$ cat src/rtl/spi_xfer_engine_pkg.sv
// Shared AXI-to-SPI bridge definitions: transfer FSM encoding, SPI mode and
// widths agreed with the slave-select queue.
package spi_xfer_engine_pkg;

    localparam int unsigned SLAVE_ADDR_W    = 8;
    localparam int unsigned DEFAULT_CLK_DIV = 2;
    // {CPOL, CPHA}; the engine only implements mode 0
    localparam logic [1:0]  SPI_MODE        = 2'd0;
    localparam logic        SCLK_IDLE       = SPI_MODE[1];

    typedef enum logic [3:0] {
        IDLE,
        POP,
        WAIT_Q,
        LATCH,
        SETUP,
        SHIFT_HI,
        SHIFT_LO,
        HOLD,
        DONE,
        GAP
    } xfer_state_t;

endpackage

$ cat src/rtl/spi_sclk_gen.sv
// Half-period timer for the SPI engine: paces every timed phase and owns the
// registered SCLK level with one-cycle rise/fall strobes on phase entry.
module spi_sclk_gen
    import spi_xfer_engine_pkg::*;
#(
    parameter int unsigned CLK_DIV = DEFAULT_CLK_DIV
) (
    input  logic clk,
    input  logic reset,
    input  logic run,
    input  logic set_hi,
    input  logic set_lo,
    output logic phase_done,
    output logic rise,
    output logic fall,
    output logic sclk
);

    localparam int unsigned CNT_W = (CLK_DIV > 1) ? $clog2(CLK_DIV) : 1;

    logic [CNT_W-1:0] cnt;

    // The counter wraps on phase_done so back-to-back phases stay aligned.
    assign phase_done = run && (cnt == CNT_W'(CLK_DIV - 1));

    always_ff @(posedge clk or posedge reset) begin
        if (reset) begin
            cnt  <= '0;
            rise <= 1'b0;
            fall <= 1'b0;
            sclk <= SCLK_IDLE;
        end else begin
            if (!run || phase_done)
                cnt <= '0;
            else
                cnt <= cnt + 1'b1;
            rise <= set_hi;
            fall <= set_lo;
            if (set_hi)
                sclk <= 1'b1;
            else if (set_lo)
                sclk <= 1'b0;
        end
    end

endmodule

$ cat src/rtl/spi_xfer_engine.sv
// Pops a slave address from the slave-select queue, pairs it with a TX byte and
// runs one SPI mode-0 MSB-first transfer, returning the received byte.
module spi_xfer_engine
    import spi_xfer_engine_pkg::*;
#(
    parameter int unsigned NUM_SLAVES = 8,
    parameter int unsigned CLK_DIV    = DEFAULT_CLK_DIV,
    parameter int unsigned DATA_W     = 8
) (
    input  logic                    clk,
    input  logic                    reset,
    input  logic                    q_empty,
    output logic                    q_rd_en,
    input  logic [SLAVE_ADDR_W-1:0] q_slave_addr,
    input  logic                    tx_valid,
    input  logic [DATA_W-1:0]       tx_data,
    output logic                    tx_ready,
    output logic                    rx_valid,
    output logic [DATA_W-1:0]       rx_data,
    output logic                    rx_err,
    output logic                    busy,
    output logic                    sclk,
    output logic                    mosi,
    input  logic                    miso,
    output logic [NUM_SLAVES-1:0]   cs_n
);

    localparam int unsigned BIT_W = $clog2(DATA_W + 1);

    xfer_state_t       state;
    logic [DATA_W-2:0] tx_sh;
    logic [DATA_W-1:0] rx_sh;
    logic [BIT_W-1:0]  bit_cnt;
    logic              run;
    logic              set_hi;
    logic              set_lo;
    logic              phase_done;
    logic              rise;
    logic              fall;

    always_comb begin
        run    = (state == SETUP) || (state == SHIFT_HI) || (state == SHIFT_LO) ||
                 (state == HOLD)  || (state == GAP);
        set_hi = phase_done && ((state == SETUP) || (state == SHIFT_LO));
        set_lo = phase_done && (state == SHIFT_HI);
    end

    spi_sclk_gen #(
        .CLK_DIV (CLK_DIV)
    ) u_sclk_gen (
        .clk        (clk),
        .reset      (reset),
        .run        (run),
        .set_hi     (set_hi),
        .set_lo     (set_lo),
        .phase_done (phase_done),
        .rise       (rise),
        .fall       (fall),
        .sclk       (sclk)
    );

    // mosi is the top bit of the TX shift register {mosi, tx_sh}.
    always_ff @(posedge clk or posedge reset) begin
        if (reset) begin
            state    <= IDLE;
            cs_n     <= '1;
            mosi     <= 1'b0;
            q_rd_en  <= 1'b0;
            tx_ready <= 1'b0;
            rx_valid <= 1'b0;
            rx_err   <= 1'b0;
            rx_data  <= '0;
            busy     <= 1'b0;
            tx_sh    <= '0;
            rx_sh    <= '0;
            bit_cnt  <= '0;
        end else begin
            q_rd_en  <= 1'b0;
            tx_ready <= 1'b0;
            rx_valid <= 1'b0;
            case (state)
                IDLE: begin
                    if (!q_empty && tx_valid) begin
                        state   <= POP;
                        q_rd_en <= 1'b1;
                        busy    <= 1'b1;
                    end
                end
                POP: state <= WAIT_Q;
                WAIT_Q: begin
                    state    <= LATCH;
                    tx_ready <= 1'b1;
                end
                LATCH: begin
                    bit_cnt <= '0;
                    rx_sh   <= '0;
                    if (32'(q_slave_addr) >= NUM_SLAVES) begin
                        tx_sh    <= tx_data[DATA_W-2:0];
                        state    <= DONE;
                        rx_valid <= 1'b1;
                        rx_err   <= 1'b1;
                        rx_data  <= '0;
                    end else begin
                        {mosi, tx_sh} <= tx_data;
                        cs_n          <= ~(NUM_SLAVES'(1) << q_slave_addr);
                        state         <= SETUP;
                    end
                end
                SETUP: if (phase_done) state <= SHIFT_HI;
                SHIFT_HI: begin
                    if (rise)
                        rx_sh <= {rx_sh[DATA_W-2:0], miso};
                    if (phase_done) begin
                        bit_cnt <= bit_cnt + 1'b1;
                        state   <= (bit_cnt == BIT_W'(DATA_W - 1)) ? HOLD : SHIFT_LO;
                    end
                end
                SHIFT_LO: begin
                    if (fall)
                        {mosi, tx_sh} <= {tx_sh, 1'b0};
                    if (phase_done)
                        state <= SHIFT_HI;
                end
                HOLD: begin
                    if (phase_done) begin
                        state    <= DONE;
                        cs_n     <= '1;
                        mosi     <= 1'b0;
                        rx_valid <= 1'b1;
                        rx_data  <= rx_sh;
                    end
                end
                DONE: begin
                    state  <= GAP;
                    rx_err <= 1'b0;
                end
                GAP: begin
                    if (phase_done) begin
                        state <= IDLE;
                        busy  <= 1'b0;
                    end
                end
                default: state <= IDLE;
            endcase
        end
    end

endmodule

$ cat config.mk
export PLATFORM = ihp-sg13g2
export DESIGN_NAME = spi_xfer_engine
export DESIGN_NICKNAME = d
export VERILOG_FILES = /design/src/rtl/spi_xfer_engine_pkg.sv /design/src/rtl/spi_sclk_gen.sv /design/src/rtl/spi_xfer_engine.sv
export SDC_FILE = /design/constraint.sdc
export NUM_CORES = 1
export LEC_CHECK = 0
export ABC_AREA = 1
export ABC_CLOCK_PERIOD_IN_PS = 2400
export BUFFER_PORTS_ARGS = -buffer_cell sg13g2_buf_2
export CAP_MARGIN = 20
export CORE_MARGIN = 20
export CORE_UTILIZATION = 60
export DETAILED_ROUTE_END_ITERATION = 8
export GPL_TIMING_DRIVEN = 0
export HOLD_SLACK_MARGIN = 0.08
export PLACE_DENSITY = 0.87
export SLEW_MARGIN = 10
export SYNTH_ARGS = -nofsm -noshare
export SYNTH_HDL_FRONTEND = slang
export SYNTH_HIERARCHICAL = 1
export SYNTH_SLANG_ARGS = --single-unit
$ cat constraint.sdc
create_clock -name clk -period 2.4 [get_ports clk]
set_input_delay 0.24 -clock clk [delete_from_list [all_inputs] [get_ports clk]]
set_output_delay 0.24 -clock clk [all_outputs]
set_load 0.05 [all_outputs]
==> impl_metrics.env, run 1 <==
export IMPL_outcome="complete, no violations"
export IMPL_power_density_nw_per_um2=518.6
export IMPL_required_ns=2.51
export IMPL_grt_pass1_wl_um=12630
export IMPL_gp_congestion=0.5255
export IMPL_syn_area_um2=4369
export IMPL_ys_warn_count=4
export IMPL_yosysTopAreaCell="dfrbpq_1"
export IMPL_drcViolationCount=0
export IMPL_cts_tree="built"
export IMPL_worst_setup_path_end_kind="register"
export IMPL_swShare=0.3103
export IMPL_netlist_area_leader_share=0.5494
export IMPL_detail_route_first_pass_iterations=4
export IMPL_clk_pin_slew_ns=0.05
export IMPL_cts_resized=0
export IMPL_cts_setup_buffers=0
export IMPL_viasPerCell=5.755
export IMPL_cp_arrival_ns=1.89
export IMPL_worst_clock_skew_ns=0.006510
export IMPL_synth_cell_types=24
export IMPL_dp_hpwl_um=6281
export IMPL_pin_count=44
export IMPL_drt_iter0_markers=74
export IMPL_port_buffer_count=43
export IMPL_setup_viol=0
export IMPL_fanout_violations=0
export IMPL_coreArea_um2=6744
export IMPL_routedWlPerCell_um=21.57
export IMPL_p_leak_nw=136.0
export IMPL_drive_above_1_share=0.2098
export IMPL_fp_row_count=21
export IMPL_die_h_um=125.3
export IMPL_p_int_mw=1.807
export IMPL_routed_wl_um=7918
export IMPL_postRouteAntennaNets=0
export IMPL_rsz0062_at_grt="no"
export IMPL_clockBufferDepth=2
export IMPL_mostFrequentLayoutCells="nand2_1, dfrbpq_1, buf_2, inv_1, o21ai_1"
export IMPL_max_freq_mhz=563.0
export IMPL_stdcell_area_um2=5051
export IMPL_max_slew_worst_pin_slew_ns=0.2366
export IMPL_first_global_vias=2084
export IMPL_die_area_um2=15710
export IMPL_max_cap_violations=0
export IMPL_syn_num_nets=312
export IMPL_synth_top_cells_by_area="dfrbpq_1, nand2_1, o21ai_1"
export IMPL_nets=383
export IMPL_syn_to_final_growth_pct=15.61
export IMPL_p_sw_mw=0.8129
export IMPL_root_buffer="buf_4"
export IMPL_clk_latency_ns=0.22
export IMPL_start_util=0.6478
export IMPL_start_kind="register"
export IMPL_diodes=0
export IMPL_syn_area_per_cell_um2=15.01
export IMPL_slew_headroom=0.9056
export IMPL_grt_overflow=0
export IMPL_worstPathMaxFanout=8
export IMPL_die_w_um=125.3
export IMPL_fin_tns_setup_ns=0
export IMPL_vias=2112
export IMPL_dp_slack_ns=0.6757
export IMPL_place_area_um2=4883
export IMPL_vdd_drop_max_mv=3.985
export IMPL_final_max_slew_viol_count=0
export IMPL_cts_sinks=49
export IMPL_grt_total_usage=0.07038
export IMPL_ctsHoldBuffers=0
export IMPL_hold_viol_final=0
export IMPL_cts_made_buffers=9
export IMPL_period_share=0.7400
export IMPL_layout_commonest_cell="nand2_1"
export IMPL_antenna_found_initial=0
export IMPL_finalPower_mw=2.620
export IMPL_tap_cells=0
export IMPL_syn_inst=291
export IMPL_fin_ws_ns=0.6239
export IMPL_crit_type="reg -> reg"
export IMPL_pwr_share_clk=0.125
export IMPL_p_comb_frac=0.314
export IMPL_grt_max_degree=9
export IMPL_power_frac_seq=0.561
export IMPL_hp_class="in -> reg"
export IMPL_yosysSeqAreaShare=0.5494
export IMPL_period_minus_slack_ns=1.776
export IMPL_h_tree_depth=3
export IMPL_synth_seq_cells=49
[cell usage after synthesis]
master    number
nand4_1        9
dfrbpq_1      49
nor2_1        25
buf_8          2
nor3_1         3
xnor2_1        1
nor2b_2        2
inv_2          1
nand2b_1       8
and2_1         1
nor2_2         4
nand3b_1       1
nand2_1       73
buf_1          2
inv_1         39
buf_2          4
nor2b_1        3
a21oi_1        7
nand2_2        8
a21oi_2        1
nand3_1       11
inv_4          3
o21ai_1       32
a22oi_1        2
[layer usage]
metal,GRT usage,vias up,routed length (um)
Metal1,-,1105,-
Metal2,0.1869,953,4365
Metal3,0.1051,52,3273
Metal4,0,2,267
Metal5,0,-,12
[registers in the layout, indices dropped and copies added, names as in the netlist, 4 cells and up]
signal / count
rx_data: 8
state: 4
rx_sh: 8
tx_sh: 7
bit_cnt: 4
cs_n: 8
[cell type report]
type | instances | area (um2)
repair buffers | 60 | 513.5
clock inverters | 7 | 38.10
plain buffers | 8 | 97.98
inverters | 43 | 252.2
multi-input cells | 191 | 1618
clock buffers | 9 | 130.6
fillers | 298 | 1693
flip-flops and latches | 49 | 2400
[worst paths after layout]
path,from,end,slack [ns],cells after the start
setup / recovery,state[3],state[0],0.62,14
hold / removal,tx_data[0],tx_sh[0],0.19,3
setup reg to reg,state[3],state[0],0.62,14
hold reg to reg,u_sclk_gen/cnt,u_sclk_gen/cnt,0.26,1
max in group asynchronous,reset,rx_data[2],1.61,4
min in group asynchronous,reset,u_sclk_gen/sclk,0.29,2
[worst max-delay path: stages (launching register included)]
cell	delay [ns]
dfrbpq_1	0.20
buf_8	0.08
buf_1	0.18
nand3_1	0.16
nand2_1	0.08
nand2_1	0.06
inv_1	0.04
inv_1	0.07
nand2_1	0.07
buf_2	0.10
buf_1	0.17
nand3_1	0.23
inv_1	0.10
nand2_1	0.07
nand2_1	0.04
[through the flow]
step	util	cells	hold WS, ns
final	0.7490	367	0.1938
after global routing	0.7490	367	0.1831
after CTS	0.7490	367	0.1831
after detailed placement	0.7240	351	0.2499
after global placement	0.7057	334	0.2437
after floorplan	-	291	0.2347
[kinds of logic (layout without fill, tap and decap cells)]
kind of cell | count (synthesis) | in the layout | share of synthesized area
simple gates | 148 | 148 | 0.2778
compound gates | 42 | 42 | 0.08927
xor+xnor | 1 | 1 | 0.003322
buf+inv | 51 | 127 | 0.08015
flops | 49 | 49 | 0.5494
[power by group through the flow]
stage          sequential (mW)  clock [mW]  combinational, mW
2_1_floorplan             1.57           0              0.486
4_1_cts                   1.47       0.337              0.817
6_report                  1.47       0.328              0.823
3_5_place_dp              1.49           0              0.808
3_3_place_gp              1.48           0              0.746
5_1_grt                   1.48       0.366              0.901
Power figures use the tool's default switching activity.
==> inputs of run 2 (changes only) <==
- ABC_CLOCK_PERIOD_IN_PS: 2400 -> 1700
- CORE_UTILIZATION: 60 -> 56
- PLACE_DENSITY: 0.87 -> 0.81
- clock period: 2.4 -> 1.7 ns (I/O delays scaled with it)
==> run 2 against run 1 <==
Compared with the run above: clock power up 41%; sequential power up 41%; first-iteration DRC count down 35%; fmax up 8.9%; via count down 4.1%; non-clock buffer count up 2; critical path depth unchanged; critical endpoint unchanged; highest routed layer is now Metal4; combinational power up 40%; cell count up 0.54%; total power up 40%.
==> impl_metrics.env, run 2 (synthesis gave the netlist of run 1 again) <==
export IMPL_cpMaxStageDelayCell="nand3_1"
export IMPL_reg_top3="cs_n (8), rx_data (8), rx_sh (8)"
export IMPL_power_density_nw_per_um2=725.5
export IMPL_max_slew_worst_pin_slew_ns=0.2348
export IMPL_worst_setup_path_end_kind="register"
export IMPL_grt_pass1_wl_um=12020
export IMPL_stdcell_area_um2=5068
export IMPL_cts_made_buffers=9
export IMPL_mostFrequentLayoutCells="nand2_1, dfrbpq_1, buf_2, inv_1, o21ai_1"
export IMPL_drcViolationCount=0
export IMPL_clockBufferDepth=2
export IMPL_fanout_violations=0
export IMPL_drt_iter0_markers=48
export IMPL_pin_count=44
export IMPL_rrSetupSlack_ns=0.07
export IMPL_grt_overflow=0
export IMPL_finalPower_mw=3.677
export IMPL_die_w_um=128.3
export IMPL_slew_headroom=0.9064
export IMPL_gp_congestion=0.4943
export IMPL_tap_cells=0
export IMPL_port_buffer_count=43
export IMPL_cp_top_family="buffers and inverters"
export IMPL_die_h_um=128.3
export IMPL_cts_sinks=49
export IMPL_max_freq_mhz=613.2
export IMPL_antenna_found_initial=0
export IMPL_period_minus_slack_ns=1.631
export IMPL_fin_ws_ns=0.06933
export IMPL_die_area_um2=16470
export IMPL_fp_row_count=22
export IMPL_start_kind="register"
export IMPL_cp_arrival_ns=1.75
export IMPL_crit_chain="buf_8, buf_2, nand3_1, nand2_1, nand2_1, inv_1, inv_1, nand2_1, buf_2, buf_1, nand3_1, buf_1, nand2_1, nand2_1"
export IMPL_hp_class="in -> reg"
export IMPL_diodes=0
export IMPL_syn_to_final_growth_pct=15.99
export IMPL_layout_commonest_cell="nand2_1"
export IMPL_postRouteAntennaNets=0
export IMPL_grt_max_degree=9
export IMPL_clk_pin_slew_ns=0.05
export IMPL_place_area_um2=4890
export IMPL_worst_clock_skew_ns=0.003468
export IMPL_dp_slack_ns=0.08156
export IMPL_setup_viol=0
export IMPL_root_buffer="buf_4"
export IMPL_vdd_drop_max_mv=13.75
export IMPL_cts_tree="built"
export IMPL_p_leak_nw=166.4
export IMPL_crit_type="reg -> reg"
export IMPL_ctsHoldBuffers=0
export IMPL_grt_total_usage=0.06523
export IMPL_clk_latency_ns=0.23
export IMPL_final_max_slew_viol_count=0
export IMPL_max_cap_violations=0
export IMPL_nets=385
export IMPL_slowest_delay_ns=0.20
export IMPL_required_ns=1.82
export IMPL_routed_wl_um=7393
export IMPL_hold_viol_final=0
export IMPL_first_global_vias=2066
export IMPL_critPathMostFrequentCell="nand2_1"
export IMPL_fin_tns_setup_ns=0
export IMPL_worstPathMaxFanout=8
export IMPL_detail_route_first_pass_iterations=4
export IMPL_h_tree_depth=3
export IMPL_viasPerCell=5.491
export IMPL_routedWlPerCell_um=20.04
export IMPL_outcome="complete, no violations"
export IMPL_coreArea_um2=7305
export IMPL_period_share=0.9592
export IMPL_start_util=0.5981
export IMPL_path_buf_inv=7
export IMPL_drive_above_1_share=0.2114
export IMPL_dp_hpwl_um=5916
export IMPL_vias=2026
## run 2: tightest hold or removal path, delay by kind of cell
kind                   cells  cell delay [ns]
buffers and inverters      1             0.06
AND/OR/NAND/NOR            1             0.04
AO/OA/AOI/OAI              1             0.05
## run 2: cell type report
type	instances	area [um2]
Clock buffer	9	130.6
Inverter	43	252.2
Fill cell	366	2237
Sequential cell	49	2400
Timing Repair Buffer	62	529.8
Clock inverter	7	38.10
Multi-Input combinational cell	191	1618
Buffer	8	97.98
## run 2: path summary, 6_finish.rpt
kind / endpoint / cells past startpoint / start
worst max-delay path: state[0] / 14 / state[3]
worst min-delay path: rx_sh[0] / 3 / miso
worst max register to register: state[0] / 14 / state[3]
worst min register to register: u_sclk_gen/cnt / 1 / u_sclk_gen/cnt
max in group asynchronous: cs_n[0] / 5 / reset
min in group asynchronous: u_sclk_gen/fall / 2 / reset
## run 2: per-stage QoR
stage / instances / utilization / hold WS, ns
floorplan: 291 / - / 0.2347
global placement: 334 / 0.6515 / 0.2439
detailed placement: 352 / 0.6694 / 0.2536
CTS: 368 / 0.6925 / 0.1073
global route: 369 / 0.6937 / 0.1056
finish: 369 / 0.6937 / 0.1140
## run 2: per-layer routing
layer / up-vias / track usage / wire, um / share of wire
Metal1: 1106 / - / - / -
Metal2: 886 / 0.1602 / 3925 / 0.53
Metal3: 34 / 0.1061 / 3293 / 0.45
Metal4: 0 / 0.001159 / 174 / 0.024
Metal5: - / 0 / 0 / 0
## run 2: what timing repair did
action	CTS	global route
hold endpoints to repair	0	0
setup buffers	0	1
resized for setup	0	1
setup endpoints to repair	0	10
## run 2: where the power goes
| group | switching, mW | total (mW) | internal [mW] |
|---|---|---|---|
| combinational | 0.754 | 1.15 | 0.391 |
| sequential | 0.110 | 2.07 | 1.96 |
| clock | 0.254 | 0.461 | 0.207 |
| total | 1.12 | 3.68 | 2.56 |
